This run uses the ASAP7 PDK with modified .lib files. The gates' delay, capacitance and power values were changed, so the results differ from those of the original ASAP7. The other PDK files (.lef, .gds, wire RC) are unchanged.

`config.mk`:
```
export PLATFORM = asap7
export DESIGN_NAME = io_read_port_ctrl
export DESIGN_NICKNAME = d
export VERILOG_FILES = /design/src/rtl/io_read_port_ctrl.sv
export SDC_FILE = /design/constraint.sdc
export NUM_CORES = 1
export LEC_CHECK = 0
export BUFFER_PORTS_ARGS = -buffer_cell BUFx2_ASAP7_75t_R
export CORE_ASPECT_RATIO = 2
export CORE_UTILIZATION = 50
export CORNER = TC
export CTS_CLUSTER_DIAMETER = 15
export DETAILED_ROUTE_END_ITERATION = 8
export GPL_ROUTABILITY_DRIVEN = 0
export MAX_ROUTING_LAYER = M5
export PLACE_DENSITY = 0.83
export SETUP_SLACK_MARGIN = 15.0
export SKIP_CTS_REPAIR_TIMING = 1
export SLEW_MARGIN = 20
export SYNTH_ARGS = -nofsm -noshare
export SYNTH_HDL_FRONTEND = slang
export SYNTH_SLANG_ARGS = --single-unit
export TC_NLDM_LIB_FILES = /design/modified/asap7sc7p5t_AO_RVT_TT_nldm_211120.lib /design/modified/asap7sc7p5t_INVBUF_RVT_TT_nldm_220122.lib /design/modified/asap7sc7p5t_OA_RVT_TT_nldm_211120.lib /design/modified/asap7sc7p5t_SIMPLE_RVT_TT_nldm_211120.lib /design/modified/asap7sc7p5t_SEQ_RVT_TT_nldm_220123.lib
```
`constraint.sdc`:
```
# times in ps, capacitances in fF
create_clock -name clock -period 293 [get_ports clock]
set_input_delay 14.65 -clock clock [delete_from_list [all_inputs] [get_ports clock]]
set_output_delay 14.65 -clock clock [all_outputs]
set_load 2 [all_outputs]
```
`src/rtl/io_read_port_ctrl.sv`:
```
// io_read_port_ctrl
//   Decodes I/O read requests into registered one-hot port read enables. Each
//   accepted read is tracked down a short return pipeline: the addressed
//   port's data word is captured two edges after acceptance and then appears
//   on data_out, tagged with its port index, PIPE_DEPTH-1 edges later.
//
// Ports
//   clock, reset_n      : clock; asynchronous active-low reset
//   req_valid           : read request this cycle
//   addr_in_io_range    : request address is inside the I/O read window
//   port_addr           : target port index
//   port_ready          : per-port data-available flags
//   port_data           : packed port data, port p at [p*WORD_WIDTH +: WORD_WIDTH]
//   rden                : registered one-hot port read enables
//   io_stall            : registered, request refused because the port was not ready
//   addr_error          : registered, request addressed a non-existent port
//   data_out, data_valid, data_port : returned word, its valid flag and its port tag
module io_read_port_ctrl #(
  parameter int PORT_COUNT      = 4,
  parameter int PORT_ADDR_WIDTH = 2,
  parameter int WORD_WIDTH      = 36,
  parameter int PIPE_DEPTH      = 1,
  parameter int READY_GATE      = 1
) (
  input  logic                             clock,
  input  logic                             reset_n,
  input  logic                             req_valid,
  input  logic                             addr_in_io_range,
  input  logic [PORT_ADDR_WIDTH-1:0]       port_addr,
  input  logic [PORT_COUNT-1:0]            port_ready,
  input  logic [PORT_COUNT*WORD_WIDTH-1:0] port_data,
  output logic [PORT_COUNT-1:0]            rden,
  output logic                             io_stall,
  output logic                             addr_error,
  output logic [WORD_WIDTH-1:0]            data_out,
  output logic                             data_valid,
  output logic [PORT_ADDR_WIDTH-1:0]       data_port
);

  typedef struct packed {
    logic [PORT_ADDR_WIDTH-1:0] tag;
    logic [WORD_WIDTH-1:0]      data;
  } ret_t;

  logic [PORT_COUNT-1:0]      hit;
  logic                       req_io, addr_ok, rdy_ok;
  logic [PORT_COUNT-1:0]      rden_d, rden_q;
  logic                       io_stall_d, io_stall_q;
  logic                       addr_error_d, addr_error_q;
  // vld_pipe[0]: the port is driving data for a read accepted one edge ago.
  // vld_pipe[k], k>=1: return stage k holds a valid word.
  logic [PIPE_DEPTH:0]        vld_pipe_d, vld_pipe_q;
  logic [PORT_ADDR_WIDTH-1:0] tag0_d, tag0_q;
  logic [WORD_WIDTH-1:0]      rd_word;
  ret_t                       ret_d [1:PIPE_DEPTH];
  ret_t                       ret_q [1:PIPE_DEPTH];

  // Request decode. The one-hot hit vector doubles as the range check, so an
  // out-of-range port_addr never indexes port_ready.
  always_comb begin : decode
    hit = '0;
    for (int p = 0; p < PORT_COUNT; p++)
      hit[p] = (port_addr == PORT_ADDR_WIDTH'(p));
    req_io       = req_valid & addr_in_io_range;
    addr_ok      = |hit;
    rdy_ok       = (READY_GATE == 0) || (|(hit & port_ready));
    rden_d       = (req_io && addr_ok && rdy_ok) ? hit : '0;
    io_stall_d   = req_io && addr_ok && !rdy_ok;
    addr_error_d = req_io && !addr_ok;
  end

  // Return path. The tag is recovered from the registered one-hot enable, so
  // it lines up with the cycle in which the port drives its data.
  always_comb begin : ret_path
    tag0_d = tag0_q;
    for (int p = 0; p < PORT_COUNT; p++)
      if (rden_q[p]) tag0_d = PORT_ADDR_WIDTH'(p);

    rd_word = '0;
    for (int p = 0; p < PORT_COUNT; p++)
      if (tag0_q == PORT_ADDR_WIDTH'(p)) rd_word = port_data[p*WORD_WIDTH +: WORD_WIDTH];

    vld_pipe_d = {vld_pipe_q[PIPE_DEPTH-1:0], |rden_q};

    // Stages only load when a valid word arrives, so data_out holds the last
    // returned word between returns.
    if (vld_pipe_q[0]) begin
      ret_d[1].tag  = tag0_q;
      ret_d[1].data = rd_word;
    end else begin
      ret_d[1] = ret_q[1];
    end
    for (int k = 2; k <= PIPE_DEPTH; k++)
      ret_d[k] = vld_pipe_q[k-1] ? ret_q[k-1] : ret_q[k];
  end

  always_ff @(posedge clock or negedge reset_n) begin
    if (!reset_n) begin
      rden_q       <= '0;
      io_stall_q   <= 1'b0;
      addr_error_q <= 1'b0;
      vld_pipe_q   <= '0;
      tag0_q       <= '0;
      for (int k = 1; k <= PIPE_DEPTH; k++) ret_q[k] <= '0;
    end else begin
      rden_q       <= rden_d;
      io_stall_q   <= io_stall_d;
      addr_error_q <= addr_error_d;
      vld_pipe_q   <= vld_pipe_d;
      tag0_q       <= tag0_d;
      for (int k = 1; k <= PIPE_DEPTH; k++) ret_q[k] <= ret_d[k];
    end
  end

  assign rden       = rden_q;
  assign io_stall   = io_stall_q;
  assign addr_error = addr_error_q;
  assign data_valid = vld_pipe_q[PIPE_DEPTH];
  assign data_out   = ret_q[PIPE_DEPTH].data;
  assign data_port  = ret_q[PIPE_DEPTH].tag;

endmodule

```
`asap7_excerpts/config.mk`:
```
# Some lines of asap7/config.mk
# The design's config.mk overrides what is set with ?=.
export DONT_USE_CELLS          = *x1p*_ASAP7* *xp*_ASAP7*
export DONT_USE_CELLS          += SDF* ICG*
export PLACE_DENSITY ?= 0.60
export MIN_ROUTING_LAYER       ?= M2
export MIN_CLK_ROUTING_LAYER   ?= M4
export MAX_ROUTING_LAYER       ?= M7
```
`asap7_excerpts/tech.lef`:
```
# Some lines of asap7/lef/asap7_tech_1x_201209.lef
LAYER M2
  TYPE ROUTING ;
  DIRECTION HORIZONTAL ;
  WIDTH 0.018 ;
  PITCH 0.045 0.036 ;
END M2
LAYER M3
  TYPE ROUTING ;
  DIRECTION VERTICAL ;
  PITCH 0.036 ;
  WIDTH 0.018 ;
END M3
LAYER M4
  TYPE ROUTING ;
  DIRECTION HORIZONTAL ;
  PITCH 0.048 ;
  WIDTH 0.024 ;
END M4
LAYER M5
  TYPE ROUTING ;
  DIRECTION VERTICAL ;
  PITCH 0.048 ;
  WIDTH 0.024 ;
END M5
LAYER M6
  TYPE ROUTING ;
  DIRECTION HORIZONTAL ;
  PITCH 0.064 ;
  WIDTH 0.032 ;
END M6
LAYER M7
  TYPE ROUTING ;
  DIRECTION VERTICAL ;
  PITCH 0.064 ;
  WIDTH 0.032 ;
  TYPE ROUTING ;
  DIRECTION VERTICAL ;
END M7
# Some lines of asap7/lef/asap7sc7p5t_28_R_1x_220121a.lef
SITE asap7sc7p5t
  CLASS CORE ;
  SIZE 0.054 BY 0.270 ;
END asap7sc7p5t
```
`asap7_excerpts/setRC.tcl`:
```
# Some lines of asap7/setRC.tcl
# kohm/um and fF/um, for estimates until the routed wires are extracted.
set_layer_rc -layer M2 -resistance 4.62311E-02 -capacitance 1.84542E-01
set_layer_rc -layer M3 -resistance 3.63251E-02 -capacitance 1.53955E-01
set_layer_rc -layer M4 -resistance 2.03083E-02 -capacitance 1.89434E-01
set_layer_rc -layer M5 -resistance 1.93005E-02 -capacitance 1.71593E-01
set_layer_rc -layer M6 -resistance 1.18619E-02 -capacitance 1.76146E-01
set_layer_rc -layer M7 -resistance 1.25311E-02 -capacitance 1.47030E-01
set_wire_rc -signal -resistance 3.23151E-02 -capacitance 1.73323E-01
set_wire_rc -clock -resistance 5.13971E-02 -capacitance 1.44549E-01
```
`asap7_excerpts/modified/cells.lib`:
```
/* modified .lib (not the original values) */
/* Excerpt of the modified library that the flow read. Cells: for some kinds of gate, the type with
   the most instances after synthesis (run 1). Some cells of the worst setup path after synthesis
   (run 1) are included. Delay tables are given for some arcs of that path, cut to the rows and
   columns near its slews and loads. Further tables are examples, with their first few index points
   only. Units and nominal conditions, the same in each file, are given once. Other cells,
   attributes and tables are omitted. */
/* /design/modified/asap7sc7p5t_AO_RVT_TT_nldm_211120.lib (modified) */
library (asap7sc7p5t_AO_RVT_TT_nldm_211120) {
  delay_model : table_lookup;
  capacitive_load_unit (1,ff);
  leakage_power_unit : "1pW";
  time_unit : "1ps";
  voltage_unit : "1V";
  nom_voltage : 0.7;
  lu_table_template (delay_template_7x7_x1) {
    variable_1 : input_net_transition;
    variable_2 : total_output_net_capacitance;
  }
  power_lut_template (power_template_7x7_x1) {
    variable_1 : input_transition_time;
    variable_2 : total_output_net_capacitance;
  }
  cell (AO211x2_ASAP7_75t_R) {
    area : 0.23328;
    leakage_power () {
      value : 129.558;
    }
    pin (Y) {
      direction : output;
      function : "(A1 * A2) + (B) + (C)";
      max_capacitance : 92.16;
      timing () {
        related_pin : "A2";
        timing_sense : positive_unate;
        timing_type : combinational;
        cell_rise (delay_template_7x7_x1) {
          index_1 ("10, 20, 40");
          index_2 ("1.44, 2.88");
          values ( \
            "30.6238, 34.9209", \
            "33.0857, 37.3809", \
            "38.0787, 42.3845" \
          );
        }
      }
      internal_power () {
        related_pin : "C";
        when : "(!A1 * !A2 * !B)";
        rise_power (power_template_7x7_x1) {
          index_1 ("5, 10");
          index_2 ("1.44, 2.88, 5.76");
          values ( \
            "0.199749, 0.21034, 0.221789", \
            "0.189979, 0.200274, 0.211584" \
          );
        }
      }
    }
    pin (A1) {
      direction : input;
      capacitance : 0.877512;
      rise_capacitance : 0.863033;
      fall_capacitance : 0.877512;
    }
    pin (A2) {
      direction : input;
      capacitance : 0.826818;
      rise_capacitance : 0.819449;
      fall_capacitance : 0.826818;
    }
    pin (B) {
      direction : input;
      capacitance : 0.79553;
      rise_capacitance : 0.782243;
      fall_capacitance : 0.79553;
    }
    pin (C) {
      direction : input;
      capacitance : 0.834073;
      rise_capacitance : 0.834073;
      fall_capacitance : 0.832305;
    }
  }
  cell (AO31x2_ASAP7_75t_R) {
    area : 0.23328;
    pin (Y) {
      direction : output;
      function : "(A1 * A2 * A3) + (B)";
      max_capacitance : 92.16;
      timing () {
        related_pin : "A3";
        timing_sense : positive_unate;
        timing_type : combinational;
        cell_rise (delay_template_7x7_x1) {
          index_1 ("10, 20, 40");
          index_2 ("1.44, 2.88");
          values ( \
            "24.4789, 28.5226", \
            "26.411, 30.4358", \
            "29.5663, 33.6472" \
          );
        }
      }
    }
    pin (A1) {
      direction : input;
      capacitance : 1.07433;
      rise_capacitance : 1.06262;
      fall_capacitance : 1.07433;
    }
    pin (A2) {
      direction : input;
      capacitance : 1.00001;
      rise_capacitance : 1.00001;
      fall_capacitance : 0.99812;
    }
    pin (A3) {
      direction : input;
      capacitance : 0.990031;
      rise_capacitance : 0.990031;
      fall_capacitance : 0.987276;
    }
    pin (B) {
      direction : input;
      capacitance : 0.884422;
      rise_capacitance : 0.884422;
      fall_capacitance : 0.88323;
    }
  }
}
/* /design/modified/asap7sc7p5t_INVBUF_RVT_TT_nldm_220122.lib (modified) */
library (asap7sc7p5t_INVBUF_RVT_TT_nldm_211120) {
  lu_table_template (delay_template_7x7_x1) {
    variable_1 : input_net_transition;
    variable_2 : total_output_net_capacitance;
  }
  cell (BUFx12f_ASAP7_75t_R) {
    area : 0.26244;
    pin (Y) {
      direction : output;
      function : "A";
      max_capacitance : 368.64;
      timing () {
        related_pin : "A";
        timing_sense : positive_unate;
        timing_type : combinational;
        cell_rise (delay_template_7x7_x1) {
          index_1 ("10, 20, 40, 80");
          index_2 ("5.76, 11.52, 23.04");
          values ( \
            "22.5581, 25.9975, 31.9845", \
            "26.858, 30.2809, 36.2722", \
            "33.3325, 36.8442, 42.9566", \
            "42.2314, 45.8895, 52.0481" \
          );
        }
      }
    }
    pin (A) {
      direction : input;
      capacitance : 1.89773;
      rise_capacitance : 1.89773;
      fall_capacitance : 1.89654;
    }
  }
  cell (BUFx2_ASAP7_75t_R) {
    area : 0.0729;
    leakage_power () {
      value : 69.5773;
    }
    pin (Y) {
      direction : output;
      function : "A";
      max_capacitance : 92.16;
    }
    pin (A) {
      direction : input;
      capacitance : 0.432766;
      rise_capacitance : 0.432766;
      fall_capacitance : 0.432726;
    }
  }
  cell (BUFx6f_ASAP7_75t_R) {
    area : 0.1458;
    pin (Y) {
      direction : output;
      function : "A";
      max_capacitance : 184.32;
      timing () {
        related_pin : "A";
        timing_sense : positive_unate;
        timing_type : combinational;
        cell_fall (delay_template_7x7_x1) {
          index_1 ("20, 40, 80");
          index_2 ("2.88, 5.76, 11.52, 23.04");
          values ( \
            "28.2763, 31.2269, 36.2381, 45.1564", \
            "36.274, 39.3711, 44.5563, 53.5478", \
            "47.3194, 50.6907, 56.0924, 65.3167" \
          );
        }
      }
    }
    pin (A) {
      direction : input;
      capacitance : 0.974325;
      rise_capacitance : 0.973369;
      fall_capacitance : 0.974325;
    }
  }
  cell (INVx1_ASAP7_75t_R) {
    area : 0.04374;
    leakage_power () {
      value : 19.4403;
    }
    pin (Y) {
      direction : output;
      function : "!A";
      max_capacitance : 46.08;
    }
    pin (A) {
      direction : input;
      capacitance : 0.570334;
      rise_capacitance : 0.570334;
      fall_capacitance : 0.570075;
    }
  }
  cell (INVx4_ASAP7_75t_R) {
    area : 0.08748;
    pin (Y) {
      direction : output;
      function : "!A";
      max_capacitance : 184.32;
      timing () {
        related_pin : "A";
        timing_sense : negative_unate;
        timing_type : combinational;
        cell_rise (delay_template_7x7_x1) {
          index_1 ("10, 20, 40");
          index_2 ("2.88, 5.76, 11.52");
          values ( \
            "13.8129, 18.6493, 28.1302", \
            "18.3836, 24.6668, 34.5881", \
            "24.6908, 33.3407, 46.2472" \
          );
        }
      }
    }
    pin (A) {
      direction : input;
      capacitance : 2.14953;
      rise_capacitance : 2.14921;
      fall_capacitance : 2.14953;
    }
  }
}
/* /design/modified/asap7sc7p5t_OA_RVT_TT_nldm_211120.lib (modified) */
library (asap7sc7p5t_OA_RVT_TT_nldm_211120) {
  lu_table_template (delay_template_7x7_x1) {
    variable_1 : input_net_transition;
    variable_2 : total_output_net_capacitance;
  }
  cell (OA21x2_ASAP7_75t_R) {
    area : 0.10206;
    leakage_power () {
      value : 115.584;
    }
    pin (Y) {
      direction : output;
      function : "(A1 * B) + (A2 * B)";
      max_capacitance : 92.16;
      timing () {
        related_pin : "A1";
        timing_sense : positive_unate;
        timing_type : combinational;
        cell_rise (delay_template_7x7_x1) {
          index_1 ("5, 10");
          index_2 ("1.44, 2.88, 5.76");
          values ( \
            "24.8212, 29.161, 36.6934", \
            "26.6109, 30.9477, 38.4708" \
          );
        }
      }
    }
    pin (A1) {
      direction : input;
      capacitance : 0.549137;
      rise_capacitance : 0.541674;
      fall_capacitance : 0.549137;
    }
    pin (A2) {
      direction : input;
      capacitance : 0.579042;
      rise_capacitance : 0.578085;
      fall_capacitance : 0.579042;
    }
    pin (B) {
      direction : input;
      capacitance : 0.566927;
      rise_capacitance : 0.566927;
      fall_capacitance : 0.55946;
    }
  }
}
/* /design/modified/asap7sc7p5t_SIMPLE_RVT_TT_nldm_211120.lib (modified) */
library (asap7sc7p5t_SIMPLE_RVT_TT_nldm_211120) {
  lu_table_template (delay_template_7x7_x1) {
    variable_1 : input_net_transition;
    variable_2 : total_output_net_capacitance;
  }
  power_lut_template (power_template_7x7_x1) {
    variable_1 : input_transition_time;
    variable_2 : total_output_net_capacitance;
  }
  cell (AND2x2_ASAP7_75t_R) {
    area : 0.08748;
    leakage_power () {
      value : 67.4037;
    }
    pin (Y) {
      direction : output;
      function : "(A * B)";
      max_capacitance : 92.16;
      timing () {
        related_pin : "A";
        timing_sense : positive_unate;
        timing_type : combinational;
        cell_rise (delay_template_7x7_x1) {
          index_1 ("5, 10, 20");
          index_2 ("1.44, 2.88");
          values ( \
            "27.8627, 33.0005", \
            "29.5995, 34.7218", \
            "32.9096, 38.0232" \
          );
        }
      }
      internal_power () {
        related_pin : "B";
        rise_power (power_template_7x7_x1) {
          index_1 ("5, 10");
          index_2 ("1.44, 2.88");
          values ( \
            "0.220622, 0.23061", \
            "0.216361, 0.226239" \
          );
        }
      }
    }
    pin (A) {
      direction : input;
      capacitance : 0.507492;
      rise_capacitance : 0.507492;
      fall_capacitance : 0.493608;
    }
    pin (B) {
      direction : input;
      capacitance : 0.552638;
      rise_capacitance : 0.552326;
      fall_capacitance : 0.552638;
    }
  }
  cell (NAND2x1_ASAP7_75t_R) {
    area : 0.08748;
    leakage_power () {
      value : 35.5818;
    }
    pin (Y) {
      direction : output;
      function : "(!A) + (!B)";
      max_capacitance : 46.08;
      timing () {
        related_pin : "A";
        timing_sense : negative_unate;
        timing_type : combinational;
        cell_rise (delay_template_7x7_x1) {
          index_1 ("5, 10, 20");
          index_2 ("0.72, 1.44");
          values ( \
            "9.6507, 12.4074", \
            "11.246, 14.0932", \
            "14.6482, 17.4417" \
          );
        }
      }
    }
    pin (A) {
      direction : input;
      capacitance : 0.752539;
      rise_capacitance : 0.752539;
      fall_capacitance : 0.725018;
    }
    pin (B) {
      direction : input;
      capacitance : 0.752652;
      rise_capacitance : 0.751521;
      fall_capacitance : 0.752652;
    }
  }
  cell (OR2x2_ASAP7_75t_R) {
    area : 0.08748;
    leakage_power () {
      value : 76.5949;
    }
    pin (Y) {
      direction : output;
      function : "(A) + (B)";
      max_capacitance : 92.16;
      timing () {
        related_pin : "A";
        timing_sense : positive_unate;
        timing_type : combinational;
        cell_rise (delay_template_7x7_x1) {
          index_1 ("5, 10");
          index_2 ("1.44, 2.88");
          values ( \
            "16.2604, 19.2253", \
            "17.8108, 20.7898" \
          );
        }
      }
    }
    pin (A) {
      direction : input;
      capacitance : 0.450978;
      rise_capacitance : 0.440958;
      fall_capacitance : 0.450978;
    }
    pin (B) {
      direction : input;
      capacitance : 0.46348;
      rise_capacitance : 0.46348;
      fall_capacitance : 0.462408;
    }
  }
  cell (TIEHIx1_ASAP7_75t_R) {
    area : 0.04374;
    leakage_power () {
      value : 0.394575;
    }
    pin (H) {
      direction : output;
      function : "1";
    }
  }
}
/* /design/modified/asap7sc7p5t_SEQ_RVT_TT_nldm_220123.lib (modified) */
library (asap7sc7p5t_SEQ_RVT_TT_nldm_220123) {
  lu_table_template (delay_template_7x7) {
    variable_1 : input_net_transition;
    variable_2 : total_output_net_capacitance;
  }
  power_lut_template (passive_power_template_7x1) {
    variable_1 : input_transition_time;
  }
  cell (DFFASRHQNx1_ASAP7_75t_R) {
    area : 0.37908;
    leakage_power () {
      value : 158.705;
    }
    pin (QN) {
      direction : output;
      function : "IQN";
      max_capacitance : 46.08;
      timing () {
        related_pin : "CLK";
        timing_sense : non_unate;
        timing_type : rising_edge;
        cell_fall (delay_template_7x7) {
          index_1 ("5, 10, 20");
          index_2 ("0.72, 1.44");
          values ( \
            "59.1174, 65.6903", \
            "61.0514, 67.6394", \
            "64.8453, 71.4351" \
          );
        }
      }
    }
    pin (CLK) {
      direction : input;
      capacitance : 0.421238;
      rise_capacitance : 0.421238;
      fall_capacitance : 0.419597;
      internal_power () {
        when : "(!D * !RESETN * !SETN * !QN)";
        rise_power (passive_power_template_7x1) {
          index_1 ("5, 10, 20");
          values ( \
            "0.312406, 0.309006, 0.303297" \
          );
        }
      }
    }
    pin (D) {
      direction : input;
      capacitance : 0.511128;
      rise_capacitance : 0.511128;
      fall_capacitance : 0.508467;
    }
    pin (RESETN) {
      direction : input;
      capacitance : 0.673209;
      rise_capacitance : 0.673209;
      fall_capacitance : 0.670965;
    }
    pin (SETN) {
      direction : input;
      capacitance : 0.9823;
      rise_capacitance : 0.980288;
      fall_capacitance : 0.9823;
    }
    ff (IQN,IQNN) {
      clear : "!SETN";
      clocked_on : "CLK";
      next_state : "!D";
      preset : "!RESETN";
    }
  }
}
```
The following results are with the modified .lib, not the original.
The excerpt's cells in the synthesized netlist (run 1)
- instances and area (cell ; number ; area of all instances (sq um)):
    AND2x2 ; 78 ; 6.823
    INVx1 ; 49 ; 2.143
    DFFASRHQNx1 ; 47 ; 17.817
    AO211x2 ; 41 ; 9.564
    AO31x2 ; 36 ; 8.398
    OA21x2 ; 34 ; 3.470
    OR2x2 ; 31 ; 2.712
    BUFx2 ; 14 ; 1.021
    BUFx6f ; 6 ; 0.875
    BUFx12f ; 5 ; 1.312
    NAND2x1 ; 5 ; 0.437
    INVx4 ; 2 ; 0.175
    TIEHIx1 ; 1 ; 0.044
    types not in the excerpt (9) ; 56 ; 5.001
    total ; 405 ; 59.793

Worst setup path after synthesis (run 1), arc by arc
No wires, ideal clock.
- path type: reg-to-reg
- clock arrival at the launching flip-flop: 0.0 ps
- arcs (cell ; timing arc ; edges ; input slew (ps) ; fanout ; output load (fF) ; arc delay (ps) ; arrival at the output (ps)):
    DFFASRHQNx1 ; CLK->QN ; rise->fall ; 0.0 ; 1 ; 0.97 ; 59.5 ; 59.5
    BUFx6f ; A->Y ; fall->fall ; 26.6 ; 10 ; 6.53 ; 34.6 ; 94.1
    INVx4 ; A->Y ; fall->rise ; 16.7 ; 2 ; 2.33 ; 15.8 ; 109.8
    BUFx12f ; A->Y ; rise->rise ; 16.6 ; 10 ; 12.82 ; 29.5 ; 139.4
    BUFx12f ; A->Y ; rise->rise ; 20.1 ; 10 ; 8.19 ; 28.3 ; 167.7
    AO211x2 ; A2->Y ; rise->rise ; 15.3 ; 1 ; 0.99 ; 30.6 ; 198.3
    AO31x2 ; A3->Y ; rise->rise ; 12.5 ; 1 ; 0.51 ; 22.4 ; 220.6
- arrival time: 220.6 ps
- data required time: 270.8 ps
- setup slack: 50.2 ps

The following results are with the modified .lib, not the original.
==> results of run 1 <==
## cell type report
| class | instances | area (um2) |
|---|---|---|
| Multi-Input combinational cell | 266 | 35.2 |
| Sequential cell | 47 | 17.8 |
| Tap cell | 112 | 3.27 |
| Clock inverter | 3 | 0.175 |
| Tie cell | 48 | 2.10 |
| Timing Repair Buffer | 336 | 25.6 |
| Inverter | 53 | 2.48 |
| Clock buffer | 5 | 0.510 |
| Fill cell | 522 | 28.8 |
## synthesized netlist by cell type
| library cell | n |
|---|---|
| AND2x2 | 78 |
| AND4x1 | 5 |
| AO211x2 | 41 |
| AO21x1 | 2 |
| AO31x2 | 36 |
| BUFx12f | 5 |
| BUFx2 | 14 |
| BUFx3 | 11 |
| BUFx4f | 1 |
| BUFx6f | 6 |
| DFFASRHQNx1 | 47 |
| INVx1 | 49 |
| INVx2 | 1 |
| INVx3 | 1 |
| INVx4 | 2 |
| NAND2x1 | 5 |
| OA211x2 | 3 |
| OA21x2 | 34 |
| OR2x2 | 31 |
| OR3x1 | 31 |
| TIEHIx1 | 1 |
| TIELOx1 | 1 |
## cell families after synthesis
group                  after synthesis  synth area share (%)
DFF                                 47                  29.8
buffers and inverters               90                  11.3
other                                2                 0.146
and+or+nand+nor                    150                  22.1
AOI/OAI and AO/OA                  116                  36.7
## report_power, final
part	switching, mW	internal, mW
logic	0.296	0.507
registers	0.0216	0.292
clock network	0.0559	0.0513
total	0.374	0.850
## registers in the layout, summed over array words and instances (netlist names)
name and cells:
tag0_q 2, io_stall 1, data_port 2, vld_pipe_q 2, data_out 36, rden 4
## metal layers
layer	GRT usage [%]	part of all wire, %
M6	-	0
M4	2.58	7.4
M3	23.3	54
M2	17.4	29
M7	-	0
M5	7.55	9.6
## worst max-delay path by stage
stage	to
3_5_place_dp	data_out[14]
3_3_place_gp	data_out[23]
5_1_grt	data_out[28]
6_report	data_out[28]
4_1_cts	data_out[8]
2_1_floorplan	data_out[0]
## worst register-to-register path, delay by kind of cell (launching register included)
kind	cells	stage delay (ps)
buffers and inverters	1	51
and+or+nand+nor	1	72
DFF	1	82
AOI/OAI and AO/OA	2	53
## per-stage QoR
step	hold slack (ps)	util [%]	power, mW	setup WS, ps
CTS	-58.6	67.3	1.18	11.3
global route	-0.341	75.1	1.26	17.2
detailed placement	30.9	66.7	1.07	16.3
global placement	30.3	66.7	1.06	23.7
floorplan	-9.26	-	0.930	50.2
finish	3.37	75.1	1.22	17.4
==> flow_summary.yaml, run 1 <==
detailed_routing:
  dr_wl_m3_um: 923
  wl_m4_um: 126
  drtPass1Iterations: 4
  vias: 5269
  antenna_left: 0
  drcViolationCount: 0
  m2Wirelength_um: 494
  vias_per_cell: 6.06
  routedWlPerCell_um: 1.96
  drt_iter0_markers: 78
  drt_wl_total_mm: 1.71
die:
  fp.dieH_um: 17.5
  die_area_um2: 170
  die_w_um: 9.73
  core_um2: 116
  num_rows: 56
  io-pin-count: 199
  start_util_pct: 51.6
timing:
  finalHoldViolCount: 0
  slew_violations: 0
  report.final.setup_viol: 0
  rsz0062_at_grt: "false"
  slew-limit-headroom_pct: 65.0
  final.setup_skew_ps: 4.51
  worst_slew_pin_slew_ps: 112
  fin_crit_ps: 276
  max_freq_mhz: 3630
  finalSetupTns_ps: 0
  finalCritPeriodShare_pct: 94.1
logic_synthesis:
  synth_top_area_share_pct: 29.8
  yosys_warnings: 1
  ys_seq_area_share_pct: 29.8
  netlist_instances: 405
  synth_seq_cells: 47
  synth_area_leader_cell: "DFFASRHQNx1"
  netlist_top_cells_area: "DFFASRHQNx1 (30%), AO211x2 (16%), AO31x2 (14%), AND2x2 (11%), OA21x2 (5.8%)"
  synth_area_um2: 59.8
  ys_types: 22
  avgSynthCellArea_um2: 0.148
cells_and_area:
  final_cell_mix: "BUFx2 (318), AND2x2 (78), INVx1 (49)"
  final_cells: 870
  design_area_um2: 87.1
  layout.nets: 911
  final_common_cell: "BUFx2"
  drive_gt1_share_pct: 75.3
  diodes: 0
  syn2layout_area_growth_pct: 45.7
run:
  maxCapViolations: 0
power_and_ir_drop:
  p_leak_nw: 34.0
  ir_drop_v: 0.00415
  power.density_nw_per_um2: 14000
critical_path:
  reg2reg_slack_ps: 17
  cp_num_buf_inv: 1
  cp_top_family: "flip-flops"
  crit_start: "tag0_q[0]"
  reg2reg_to: "data_out[28]"
  critPathLaunchType: "flip-flop"
  crit_type: "reg -> reg"
  worstPathCellList: "BUFx10 > AND2x2 > AO211x2 > AO31x2"
  regToRegStartpoint: "tag0_q[0]"
  cp-end-kind: "flip-flop"
  cp_max_fo: 46
  crit_cells: 4
  cp.required_ps: 351
  cp_slowest_stage_delay_ps: 82
  arrival_ps: 334
  rr_worst_depth: 4
  slowest_stage: "DFFASRHQNx1"
global_routing:
  grt_pass1_vias: 4810
  grt_pass1_wl_mm: 2.26
  track_usage_pct: 13.6
  overflow: 0
  grt_max_degree: 49
placed_design:
  placed_cell_area_um2: 77.4
  place_inst: 740
  dp_hpwl_mm: 1.22
  io_buffers: 197
clock_tree:
  numCtsBuffers: 5
  cts.htree.levels: 2
  clk_latency_ps: 76
  cts.reportedPaths.clkPinSlew_ps: 34
  cts_tree: "done"
  cts.sink_count: 47
  cts-root-buf: "BUFx4"
  clock_path_buffers: 2
min_path:
  min_path_cells: 4
  hold_path.class: "in -> reg"
  hold_end: "data_out[29]"
  min_from: "port_data[101]"
run_status:
  outcome: "complete, no violations"
(Power assumes the default switching activity.)
==> run 2: changes to the inputs <==
Settings changed: ABC_AREA set to 1, GPL_ROUTABILITY_DRIVEN 0 to unset, REMOVE_ABC_BUFFERS set to 1.
The following results are with the modified .lib, not the original.
==> flow_summary.yaml, run 2 <==
cells_and_area:
  final_cell_mix: "BUFx2 (365), NAND2x1 (162), INVx1 (57)"
  layout.nets: 1038
  diodes: 0
  syn2layout_area_growth_pct: 57.5
  post-route-util_pct: 80.4
  drive_gt1_share_pct: 53.0
  design_area_um2: 91.9
  largest_reg_flops: 36
  final_cells: 997
  final_common_cell: "BUFx2"
detailed_routing:
  vias: 5711
  drt_wl_total_mm: 1.78
  routedWlPerCell_um: 1.79
  drt_iter0_markers: 84
  drcViolationCount: 0
  drtPass1Iterations: 4
  antenna_left: 0
  vias_per_cell: 5.73
placed_design:
  placed_cell_area_um2: 76.4
  dp_hpwl_mm: 1.08
  dp_slack_ps: 7.35
  gp_congestion: 0.583
  place_inst: 798
  io_buffers: 197
logic_synthesis:
  synth_comb_area_leader: "simple AND/OR/NAND/NOR gates"
  yosys.area_share.simple_pct: 43.7
  synth_area_leader_cell: "DFFASRHQNx1"
  synth_common_cells: "NAND2x1 (162), INVx1 (57), DFFASRHQNx1 (47)"
  yosys_warnings: 1
  synth_top_area_share_pct: 30.6
  synth_seq_cells: 47
  ys_types: 23
  netlist_top_cells_area: "DFFASRHQNx1 (31%), NAND2x1 (24%), NAND3x1 (12%), OAI21x1 (8.6%), OA21x2 (5.6%)"
  ys_seq_area_share_pct: 30.6
  netlist_instances: 460
  yosysMostFrequentCell: "NAND2x1"
  synth-adder-area-share_pct: 0
  avgSynthCellArea_um2: 0.127
  synth_area_um2: 58.3
  ys.flop_type: "DFFASRHQNx1"
  synthArstFlopShare_pct: 100
  synth-compound-area-share_pct: 15.3
  synthXorXnorAreaFrac_pct: 0
power_and_ir_drop:
  seqPwrFrac_pct: 25.3
  power.density_nw_per_um2: 14700
  pwr-share-comb_pct: 66.1
  p_clk_share_pct: 8.6
  internal-power_mw: 0.871
  p_leak_nw: 33.9
  p_switching_mw: 0.475
  netSwitchingFraction_pct: 35.3
  ir_drop_v: 0.00463
global_routing:
  track_usage_pct: 13.0
  grt_pass1_wl_mm: 2.11
  grt_pass1_vias: 4729
  grt_max_degree: 48
  overflow: 0
clock_tree:
  numCtsBuffers: 5
  cts_tree: "done"
  cts.reportedPaths.clkPinSlew_ps: 35
  cts-root-buf: "BUFx4"
  cts.sink_count: 47
  clk_latency_ps: 78
  clock_path_buffers: 2
  cts.htree.levels: 2
critical_path:
  cp-end-kind: "flip-flop"
  slowest_stage: "DFFASRHQNx1"
  critPathLaunchType: "flip-flop"
  arrival_ps: 334
  cp.required_ps: 353
  worstPathCellList: "INVx4 > BUFx6f > OAI21x1 > NAND3x1 > NAND2x1 > NAND2x2"
  cp_slowest_stage_delay_ps: 89
  cp_max_fo: 14
  crit_type: "reg -> reg"
die:
  io-pin-count: 199
  start_util_pct: 51.0
  die_w_um: 9.64
  fp.dieH_um: 17.3
  die_area_um2: 166
  num_rows: 56
  core_um2: 114
timing:
  final.setup_skew_ps: 4.20
  max_freq_mhz: 3650
  finalHoldViolCount: 41
  worst_slew_pin_slew_ps: 128
  report.final.setup_viol: 0
  layout_setup_ws_ps: 18.9
  whs_ps: -25.9
  slew-limit-headroom_pct: 59.9
  finalSetupTns_ps: 0
  slew_violations: 0
  rsz0062_at_grt: "true"
  fin_crit_ps: 274
  finalCritPeriodShare_pct: 93.5
run_status:
  outcome: "finished, violations left"
  violations: "hold timing"
run:
  maxCapViolations: 0
min_path:
  hold_path.class: "in -> reg"
==> run 2: changes by cell type after synthesis, moves of 8 or more <==
cell / change
OAI21x1: +43
AO211x2: -41
NAND2x2: +22
NAND2x1: +157
AO31x2: -36
NAND3x1: +43
NOR2x1: +9
INVx1: +8
OR2x2: -31
AND2x2: -78
OR3x1: -30
==> run 2: worst paths after layout <==
kind,depth (start not counted),endpoint,start,slack [ps]
worst max-delay path,6,data_out[23],tag0_q[0],19
worst min-delay path,4,data_out[15],port_data[123],-26
worst max register to register,6,data_out[23],tag0_q[0],19
worst min register to register,3,data_out[15],data_out[15],77
max in group asynchronous,4,data_out[6],reset_n,250
min in group asynchronous,4,data_out[30],reset_n,-8
==> run 2: layer usage <==
metal / up-vias / track usage [%] / wire length, um
M1: 2213 / - / -
M2: 2955 / 20.4 / 521
M3: 467 / 19.8 / 937
M4: 76 / 6.18 / 268
M5: 0 / 2.82 / 54
M6: 0 / - / 0
M7: - / - / 0
==> run 2: per-stage QoR <==
stage | hold WS [ps] | power (mW)
final | -25.9 | 1.35
after global routing | -29.0 | 1.39
after CTS | -40.4 | 1.22
after detailed placement | 49.2 | 1.10
after global placement | 49.8 | 1.09
after floorplan | -9.26 | 0.866
==> run 2: cell type report <==
cell class | instances | area, um2
Inverter | 61 | 2.80
Sequential cell | 47 | 17.8
Clock buffer | 5 | 0.510
Fill cell | 506 | 22.5
Timing Repair Buffer | 400 | 30.5
Clock inverter | 3 | 0.233
Multi-Input combinational cell | 321 | 34.6
Tap cell | 112 | 3.27
Tie cell | 48 | 2.10
==> run 2: kinds of logic after synthesis <==
family                 count (synthesis)
and+or+nand+nor                      239
AOI/OAI and AO/OA                     81
buffers and inverters                 91
other                                  2
DFF                                   47
==> run 2: critical path: cells and delay by family (launching register included) <==
| kind | cells | cell delay, ps |
|---|---|---|
| buffers and inverters | 2 | 92 |
| AOI/OAI and AO/OA | 1 | 24 |
| and+or+nand+nor | 3 | 46 |
| DFF | 1 | 89 |
==> run 2: power groups by stage <==
stage	Clock, mW	Combinational [mW]	Sequential (mW)
2_1_floorplan	0	0.506	0.360
3_3_place_gp	0	0.749	0.346
3_5_place_dp	0	0.757	0.348
4_1_cts	0.116	0.759	0.340
5_1_grt	0.121	0.922	0.343
6_report	0.116	0.890	0.340
==> run 3: changes to the inputs <==
Settings changed: CORE_MARGIN set to 1, PLACE_DENSITY 0.83 to unset, PLACE_DENSITY_LB_ADDON set to 0.1.
The following results are with the modified .lib, not the original.
==> flow_summary.yaml, run 3 (synthesis gave the netlist of run 2 again) <==
run_status:
  outcome: "finished, violations left"
  violations: "hold timing"
detailed_routing:
  antenna_left: 0
  vias_per_cell: 5.46
  drt_wl_total_mm: 1.55
  drcViolationCount: 0
  drtPass1Iterations: 4
  vias: 5342
  drt_iter0_markers: 33
  routedWlPerCell_um: 1.58
die:
  core_um2: 114
  num_rows: 56
  fp.dieH_um: 17.3
  die_w_um: 9.64
  die_area_um2: 166
  io-pin-count: 199
  start_util_pct: 51.0
clock_tree:
  cts.htree.levels: 2
  cts.reportedPaths.clkPinSlew_ps: 32
  cts.sink_count: 47
  cts-root-buf: "BUFx4"
  clk_latency_ps: 75
  cts_tree: "done"
  numCtsBuffers: 5
  clock_path_buffers: 2
cells_and_area:
  design_area_um2: 90.1
  layout.nets: 1020
  nFillCells: 582
  final_common_cell: "BUFx2"
  largest_reg_flops: 36
  final_cells: 978
  drive_gt1_share_pct: 51.8
  final_cell_mix: "BUFx2 (361), NAND2x1 (163), INVx1 (57)"
  syn2layout_area_growth_pct: 54.6
  diodes: 0
  post-route-util_pct: 78.9
timing:
  rsz0062_at_grt: "true"
  finalHoldViolCount: 36
  report.final.setup_viol: 0
  finalCritPeriodShare_pct: 92.7
  whs_ps: -22.3
  layout_setup_ws_ps: 21.3
  slew-limit-headroom_pct: 62.3
  slew_violations: 0
  max_freq_mhz: 3680
  worst_slew_pin_slew_ps: 120
  fin_crit_ps: 272
  final.setup_skew_ps: 3.45
  finalSetupTns_ps: 0
run:
  maxCapViolations: 0
placed_design:
  dp_hpwl_mm: 1.07
  io_buffers: 197
  placed_cell_area_um2: 76.6
  gp_congestion: 0.576
  dp_slack_ps: 22.6
  place_inst: 799
critical_path:
  cp.required_ps: 352
  crit_top_cell: "NAND2x2"
  regToRegStartpoint: "tag0_q[1]"
  reg2reg_slack_ps: 21
  crit_type: "reg -> reg"
  arrival_ps: 330
  critPathLaunchType: "flip-flop"
  reg2reg_to: "data_out[3]"
  cp_max_fo: 14
  cp_slowest_stage_delay_ps: 86
  rr_worst_depth: 6
  cp-end-kind: "flip-flop"
  worstPathCellList: "INVx4 > BUFx3 > NAND2x2 > OA21x2 > NAND2x1 > NAND2x2"
  slowest_stage: "DFFASRHQNx1"
global_routing:
  overflow: 0
  grt_pass1_vias: 4686
  track_usage_pct: 13.2
  grt_pass1_wl_mm: 2.14
  grt_max_degree: 45
min_path:
  hold_path.class: "in -> reg"
  min_path_cells: 4
  min_from: "port_data[128]"
  hold_end: "data_out[20]"
power_and_ir_drop:
  power.density_nw_per_um2: 14300
  ir_drop_v: 0.00448
  p_leak_nw: 32.9
  p_total_mw: 1.29
-- run 3: cell types whose count changed in the layout (fill, tap and decap cells not counted) --
cell / change
BUFx2: -4
BUFx3: -13
BUFx4f: +2
BUFx6f: -2
INVx3: -1
INVx5: -1
NAND2x1: +1
NAND2x2: -1
-- run 3: metal layers --
metal	wire length [um]	track usage [%]	share of wire, %	vias to the layer above
M1	-	-	-	2176
M2	483	20.5	31	2699
M3	790	20.3	51	364
M4	188	4.26	12	103
M5	88	4.61	5.7	0
M6	0	-	0	0
M7	0	-	0	-
-- run 3: cell type report --
class	instances	area, um2	area share, %
Clock inverter	1	0.0583	0.0647
Tie cell	48	2.10	2.33
Timing Repair Buffer	382	28.9	32.1
Sequential cell	47	17.8	19.8
Clock buffer	6	0.627	0.696
Tap cell	112	3.27	3.62
Multi-Input combinational cell	321	34.5	38.3
Inverter	61	2.80	3.11
-- run 3: critical path, delay by kind of cell (launching register included) --
family	cells	cell delay [ps]
AOI/OAI and AO/OA	1	40
buffers and inverters	2	74
DFF	1	86
and+or+nand+nor	3	49
-- run 3: power breakdown --
part	total, mW	internal (mW)	switching (mW)
Combinational	0.838	0.466	0.372
Sequential	0.340	0.318	0.0220
Clock	0.113	0.0589	0.0544
Total	1.29	0.843	0.449
-- run 3: worst max-delay path by stage --
| stage | start | end | slack [ps] | cells after the start |
|---|---|---|---|---|
| after global placement | tag0_q[0] | data_out[4] | 26 | 6 |
| after floorplan | vld_pipe_q[0] | data_out[10] | -238 | 4 |
| after CTS | tag0_q[1] | data_out[26] | 18 | 8 |
| after global routing | tag0_q[1] | data_out[1] | 13 | 6 |
| final | tag0_q[1] | data_out[3] | 21 | 6 |
| after detailed placement | tag0_q[1] | data_out[32] | 23 | 6 |
